==> src/rtl/router_pkt_tx.sv <==
// Packet source for the 1x3 router ingress: frames {len,addr} header, payload popped
// from a show-ahead buffer, and an XOR parity byte, then reports the router's error flag.
module router_pkt_tx #(
   parameter int ERR_WIN = 3,
   parameter int IFG     = 2
) (
   input  logic       clk,
   input  logic       resetn,
   input  logic       cmd_valid,
   output logic       cmd_ready,
   input  logic [1:0] cmd_addr,
   input  logic [5:0] cmd_len,
   input  logic       cmd_bad_par,
   input  logic [7:0] pl_data,
   input  logic [6:0] pl_avail,
   output logic       pl_rd,
   input  logic       busy,
   input  logic       error,
   output logic       pkt_valid,
   output logic [7:0] tx_data,
   output logic       done,
   output logic       pkt_err,
   output logic       cmd_rej
);

   localparam int WAIT_CYC = (IFG > ERR_WIN) ? IFG : ERR_WIN;
   localparam int WW       = $clog2(WAIT_CYC + 1);
   localparam logic [WW-1:0] WAIT_LAST = WW'(WAIT_CYC - 1);
   localparam logic [WW-1:0] ERR_LIM   = WW'(ERR_WIN);

   typedef enum logic [2:0] {
      S_IDLE,
      S_HEADER,
      S_PAYLOAD,
      S_PARITY,
      S_WAIT
   } state_t;

   state_t          state_q, state_d;
   logic [1:0]      addr_q, addr_d;
   logic [5:0]      len_q, len_d;
   logic            bad_q, bad_d;
   logic [5:0]      rem_q, rem_d;
   logic [7:0]      par_q, par_d;
   logic [WW-1:0]   wcnt_q, wcnt_d;
   logic            err_acc_q, err_acc_d;
   logic            done_q, done_d;
   logic            pkt_err_q, pkt_err_d;
   logic            cmd_rej_q, cmd_rej_d;

   logic            cmd_legal;
   logic            cmd_illegal;
   logic            avail_ok;
   logic            accept;
   logic            err_now;
   logic [7:0]      hdr_byte;

   assign cmd_legal   = cmd_valid && (cmd_addr != 2'd3) && (cmd_len != 6'd0);
   assign cmd_illegal = cmd_valid && ((cmd_addr == 2'd3) || (cmd_len == 6'd0));
   assign avail_ok    = pl_avail >= {1'b0, cmd_len};
   assign accept      = ~busy;
   assign hdr_byte    = {len_q, addr_q};

   assign done    = done_q;
   assign pkt_err = pkt_err_q;
   assign cmd_rej = cmd_rej_q;

   always_ff @(posedge clk) begin
      if (!resetn) begin
         state_q   <= S_IDLE;
         addr_q    <= 2'd0;
         len_q     <= 6'd0;
         bad_q     <= 1'b0;
         rem_q     <= 6'd0;
         par_q     <= 8'd0;
         wcnt_q    <= '0;
         err_acc_q <= 1'b0;
         done_q    <= 1'b0;
         pkt_err_q <= 1'b0;
         cmd_rej_q <= 1'b0;
      end else begin
         state_q   <= state_d;
         addr_q    <= addr_d;
         len_q     <= len_d;
         bad_q     <= bad_d;
         rem_q     <= rem_d;
         par_q     <= par_d;
         wcnt_q    <= wcnt_d;
         err_acc_q <= err_acc_d;
         done_q    <= done_d;
         pkt_err_q <= pkt_err_d;
         cmd_rej_q <= cmd_rej_d;
      end
   end

   always_comb begin
      state_d   = state_q;
      addr_d    = addr_q;
      len_d     = len_q;
      bad_d     = bad_q;
      rem_d     = rem_q;
      par_d     = par_q;
      wcnt_d    = wcnt_q;
      err_acc_d = err_acc_q;
      done_d    = 1'b0;
      pkt_err_d = 1'b0;
      cmd_rej_d = 1'b0;
      err_now   = 1'b0;
      cmd_ready = 1'b0;
      pkt_valid = 1'b0;
      tx_data   = 8'd0;
      pl_rd     = 1'b0;

      unique case (state_q)
         S_IDLE: begin
            cmd_ready = 1'b1;
            // A legal command without enough buffered payload simply waits.
            if (cmd_illegal) begin
               cmd_rej_d = 1'b1;
            end else if (cmd_legal && avail_ok) begin
               addr_d  = cmd_addr;
               len_d   = cmd_len;
               bad_d   = cmd_bad_par;
               state_d = S_HEADER;
            end
         end

         S_HEADER: begin
            pkt_valid = 1'b1;
            tx_data   = hdr_byte;
            if (accept) begin
               par_d   = hdr_byte;
               rem_d   = len_q;
               state_d = S_PAYLOAD;
            end
         end

         S_PAYLOAD: begin
            pkt_valid = 1'b1;
            tx_data   = pl_data;
            pl_rd     = accept;
            if (accept) begin
               par_d = par_q ^ pl_data;
               rem_d = rem_q - 6'd1;
               if (rem_q == 6'd1) begin
                  state_d = S_PARITY;
               end
            end
         end

         S_PARITY: begin
            tx_data = par_q ^ {8{bad_q}};
            if (accept) begin
               wcnt_d    = '0;
               err_acc_d = 1'b0;
               state_d   = S_WAIT;
            end
         end

         S_WAIT: begin
            // Gap timer runs regardless of busy: nothing is on the bus here.
            wcnt_d  = wcnt_q + 1'b1;
            err_now = err_acc_q | ((wcnt_q < ERR_LIM) & error);
            err_acc_d = err_now;
            if (wcnt_q == WAIT_LAST) begin
               done_d    = 1'b1;
               pkt_err_d = err_now;
               state_d   = S_IDLE;
            end
         end

         default: begin
            state_d = S_IDLE;
         end
      endcase
   end

endmodule

==> config.mk <==
export PLATFORM = asap7
export DESIGN_NAME = router_pkt_tx
export DESIGN_NICKNAME = d
export VERILOG_FILES = /design/src/rtl/router_pkt_tx.sv
export SDC_FILE = /design/constraint.sdc
export NUM_CORES = 1
export LEC_CHECK = 0
export ABC_AREA = 0
export BUFFER_PORTS_ARGS = -buffer_cell BUFx2_ASAP7_75t_R
export CAP_MARGIN = 20
export CORE_ASPECT_RATIO = 0.5
export CORE_MARGIN = 1
export CORE_UTILIZATION = 35
export CORNER = WC
export CTS_CLUSTER_SIZE = 30
export DETAILED_ROUTE_END_ITERATION = 8
export SYNTH_ARGS = -nofsm -noshare
export SYNTH_HDL_FRONTEND = slang
export SYNTH_SLANG_ARGS = --single-unit
==> constraint.sdc <==
# times in ps, capacitances in fF
create_clock -name clk -period 461 [get_ports clk]
set_clock_uncertainty 5 [all_clocks]
set_input_delay 138.3 -clock clk [delete_from_list [all_inputs] [get_ports clk]]
set_output_delay 138.3 -clock clk [all_outputs]
set_load 0.5 [all_outputs]
; ---- Word-level counts from Yosys, hierarchy flattened
; Index checks and enable logic that the tools add are counted.
[totals]
inputBits = 29
elab_cells = 78
out_inout_bits = 14
regBits = 32
[classes]
n_lt_le_gt_ge = 2
n_bitwise = 6
n_reduce_logical = 18
mux = 24
n_addsub = 2
eq_ne = 15
[ops]
columns = operator, count
row1 = 8-bit case mux with 3 select lines, 1
row2 = 3-bit two-way mux, 7
row3 = 8-bit two-way mux, 2
row4 = 2-bit != test (second input constant), 8
row5 = 8-bit case mux with 2 select lines, 1
row6 = 8-bit XOR, 2
row7 = 3-bit case mux with 5 select lines, 1
row8 = 6-bit two-way mux, 2
row9 = 6-bit case mux with 2 select lines, 1
row10 = 3-bit AND reduction, 3
row11 = 7-bit by 6-bit greater-or-equal comparator with 1-bit output, 1
row12 = 7-bit AND reduction, 1
row13 = 3-bit by 2-bit == test with 1-bit output (second input constant), 2
row14 = 6-bit by 1-bit == test with 1-bit output (second input constant), 1
row15 = 6-bit logical NOT, 1
row16 = 1-bit two-way mux, 6
row17 = 2-bit AND reduction, 3
row18 = 6-bit nonzero test, 1
row19 = 6-bit by 1-bit subtractor with 6-bit output (second input constant), 1
row20 = 2-bit == test (second input constant), 2
row21 = 1-bit logical AND, 4
row22 = 2-bit case mux with 2 select lines, 1
row23 = 2-bit nonzero test, 2
row24 = 3-bit by 1-bit == test with 1-bit output (second input constant), 1
row25 = other kinds (11), 12

; ---- Longest topological paths before layout
[depth]
word_depth = 7
ltp_mapped = 8

; ---- Worst setup path before layout
; No wires, ideal clock.
[synth_path]
path_type = input port to flip-flop
start = in cmd_len[5]
end = reg addr_q[0]
setup_ps = 26.9
arrival_ps = 424.7
path_stages = 8
n_path_buf = 2
slack_ps = 4.5
path_cell_list = OR4x1 > OR3x1 > AND3x1 > OAI21x1 > BUFx6f > OR3x1 > OA211x2 > BUFx6f
[synth_between]
elab_chain_cells = 5
elab_cells_between_ends = 9
cone_classes = order compare (1) / bitwise (1) / reduce/logical (7)
[synth_lines]
columns = element, line
row1 = start: declaration, 12  ; input logic [5:0] cmd_len,
row2 = branches (longest 4 deep; another with 7-bit by 6-bit greater-or-equal comparator with 1-bit output), --
row3 = 3-bit AND reduction (no line) *, --
row4 = end signal: assignment, 83  ; addr_q <= addr_d;
row5 = end: declaration, 40  ; logic [1:0] addr_q, addr_d;
; Mark *: on every way between the ends.
; A chain may end at the register's enable or synchronous reset.

; ---- Final worst setup path
[layout_path]
start = reg state_q[2]
end = out tx_data[3]
[layout_between]
elab_chain_cells = 2
elab_cells_between_ends = 4
cone_classes = eq/ne (3) / mux (1)
[layout_lines]
columns = element, line
row1 = start: declaration, 39  ; state_t state_q, state_d;
row2 = start signal: assignment, 82  ; state_q <= state_d;
row3 = 3-bit by 2-bit == test with 1-bit output / 3-bit by 1-bit == test with 1-bit output (equally long branches), 114  ; unique case (state_q)
row4 = 8-bit case mux with 3 select lines *, 114
row5 = end: declaration, 20  ; output logic [7:0] tx_data,
; Every way passes the cells marked *; elsewhere a longest branch is shown, timed or not.

==> key figures <==
Global route
  – First-pass GRT wire length: 1030 µm
  – Vias in the first global route: 2331
  – Grt total ovfl: 0
  – GRT Overall Usage: 6.08%
  – Largest net degree at the start of global routing: 21

Timing
  – Setup violators final: 11
  – Pin slew with the least headroom to its limit: 97.7 ps
  – Final worst slack: -47.3 ps
  – RSZ-0062 raised after global routing: yes
  – Final Critical Period: 508 ps
  – Worst hold margin: 87.9 ps
  – Final hold vios: 0
  – Final slew viol count: 0
  – Slew headroom: 69.5%
  – Fmax: 1970 MHz
  – Fin crit share: 110%

Logic synthesis
  – Syn Area/Cell: 0.121 µm²
  – Predominant post-synthesis flop cell: DFFHQNx1
  – Top post-synthesis cells by count: OA21x2, DFFHQNx1, INVx1
  – Warnings, synthesis: 1
  – FFs w/ async S/R, synth: 0%
  – Most area-hungry cell type in the Yosys netlist: DFFHQNx1
  – Cells after Synth: 251
  – Top cell type's share of synthesized area: 30.7%
  – Synth unique cells: 28
  – Most common cell in the netlist: OA21x2
  – Synth Register Bits: 32
  – Sequential share of the synthesized area: 30.7%
  – Post-synth net total: 280
  – Synth Cell Area: 30.4 µm²
  – Largest cells by area after synthesis: DFFHQNx1, OA21x2, AND3x1, OA211x2, XOR2x2

Floorplan
  – Core area: 85.0 µm²
  – Initial Utilization: 35.8%
  – Number of I/O pins: 43
  – Die width: 15.2 µm
  – Die ar.: 131 µm²
  – Core Rows: 24
  – Chip Height: 8.60 µm

Placement
  – Placed cells: 335
  – Half-perimeter wire length after detailed placement: 465 µm
  – Final Wtd Congestion: 0.513
  – Number of I/O port buffers: 42

Routing
  – DR WL/cell: 1.84 µm
  – Routed M3 length: 300 µm
  – Vias: 2422
  – Iter 0 DRT Violations: 39
  – DR top layer: M5
  – ANT nets after route: 0
  – WL M2: 267 µm
  – Via density: 6.94
  – DRC viols: 0
  – Routed wire length: 641 µm
  – DR WL M4: 46 µm
  – TritonRoute pass-1 iters: 4

Finish
  – Fin cells: 349
  – Area of the multi-input gates: 17.8 µm²
  – Share of cells above drive strength 1: 54.8%
  – Layout net count: 329
  – Area growth syn-to-layout: 19.3%
  – Sequential cell area: 9.33 µm²
  – Ant diodes: 0
  – FILL cells: 430
  – Fin util: 42.7%

Setup path
  – Critical path fanouts, max: 6
  – End of the critical path: tx_data[3]
  – Slowest stage cell on the critical path: DFFHQNx1
  – Critical path buffers and inverters: 2
  – CP Data Arrival Time: 365 ps
  – Worst reg2reg path depth: 8
  – Kind of end point of the critical path: output pin
  – Reg-to-reg endpoint: len_q[1]
  – Setup crit start: state_q[2]
  – Type of origin of the critical path: flip-flop
  – Crit path max-delay family: flip-flops
  – Worst Path Required: 318 ps
  – Stages on worst setup path: 4
  – Worst reg-to-reg setup slack: 13 ps
  – Worst reg2reg path startpoint: state_q[2]
  – Crit-path cells: AND3x2 -> BUFx6f -> AO222x2 -> BUFx2
  – Worst setup path category: reg -> out
  – Largest stage delay on the critical path: 108 ps

Clock network
  – Clock sink count: 32
  – CTS tree: done
  – Cts bufs inserted: 5
  – H-tree depth: 2
  – Clock Latency Late Sink: 80 ps
  – Clk buf depth: 2
  – Clk root buf: BUFx4
  – Clk slew on worst S/H paths: 35 ps

Run status
  – Status: finished with violations
  – Failing checks: negative setup slack

Min path
  – Worst Hold Class: in -> reg
  – Hold Path Depth: 2

Power
  – Peak VDD IR: 0.00203 V
  – Power Density: 8220 nW/µm²
  – Leak pwr: 0.536 µW

Run
  – Max_cap viols: 0
repair_timing:
item,in CTS,in global routing
setup buffers,4,0
pin swaps,1,0
hold buffers,0,0
resized for setup,11,3
endpoints found under the setup margin,10,11
cloned,2,0
kinds of logic (layout without fill, tap and decap cells):
family / after synthesis / count (layout) / share of synthesized area [%]
flip-flops: 32 / 32 / 30.7
XOR/XNOR: 9 / 9 / 4.74
AO/OA/AOI/OAI: 82 / 82 / 30.1
adder cells (fa/ha/maj): 1 / 1 / 0.431
buffers and inverters: 52 / 102 / 11.8
AND/OR/NAND/NOR: 75 / 75 / 22.3
layout make-up:
type | instances | area share (%)
clock buffers | 7 | 3.17
clock inverters | 1 | 0.201
inverters | 28 | 3.45
multi-input cells | 167 | 49.0
flip-flops and latches | 32 | 25.7
well taps | 48 | 3.85
repair buffers | 66 | 14.6
worst min-delay path by stage:
stage / slack [ps] / end / startpoint
finish: 88 / pkt_err / error
CTS: 86 / pkt_err / error
global placement: 104 / pkt_err / err_acc_q
global route: 84 / pkt_err / error
detailed placement: 105 / pkt_err / err_acc_q
floorplan: 99 / done / wcnt_q[1]
power breakdown:
| group | total, µW | switching [µW] | internal [µW] |
|---|---|---|---|
| combinational | 146 | 63.7 | 82.0 |
| clock | 64.8 | 24.7 | 40.1 |
| sequential | 87.6 | 6.29 | 81.2 |
| total | 298 | 94.7 | 203 |
stage by stage:
| stage | setup WS [ps] | power [µW] | instance area, µm² | setup TNS, ps |
|---|---|---|---|---|
| finish | -47.3 | 298 | 36.3 | -419 |
| detailed placement | -3.67 | 227 | 34.1 | -6.94 |
| floorplan | 4.48 | 206 | 30.4 | 0 |
| global placement | -0.964 | 226 | 34.1 | -1.86 |
| global route | -58.6 | 308 | 36.3 | -537 |
| CTS | -44.4 | 298 | 36.2 | -380 |
registers in the layout, summed over array words and instances (netlist names):
register and count:
done 1, addr_q 2, par_q 8, state_q 3
pkt_err 1, cmd_rej 1, bad_q 1, rem_q 6
err_acc_q 1, wcnt_q 2, len_q 6
routing by layer:
layer  vias up  global-route usage (%)
M2        1291                    13.5
M4          36                    2.17
M1         967                       -
M3         128                    11.7
M7           -                       0
M6           0                       0
M5           0                    2.14
cells in the final DEF (no fill, tap or decap), types with 2 or more instances in the layout:
cell       n
INVx2      2
INVx1     26
BUFx4      5
OR4x1      2
AND2x4     2
OA211x2   15
AO21x1    16
AOI21x1    4
OR3x1     14
AND3x1    17
BUFx3      3
AO222x2    8
OA21x2    33
OAI21x1    2
NOR2x1    15
DFFHQNx1  32
NAND2x1    3
BUFx6f     5
AND3x4     3
XOR2x2     9
OR2x2      2
BUFx2     56
AND2x2    15
Note: power is estimated with default switching activity, not from simulation.
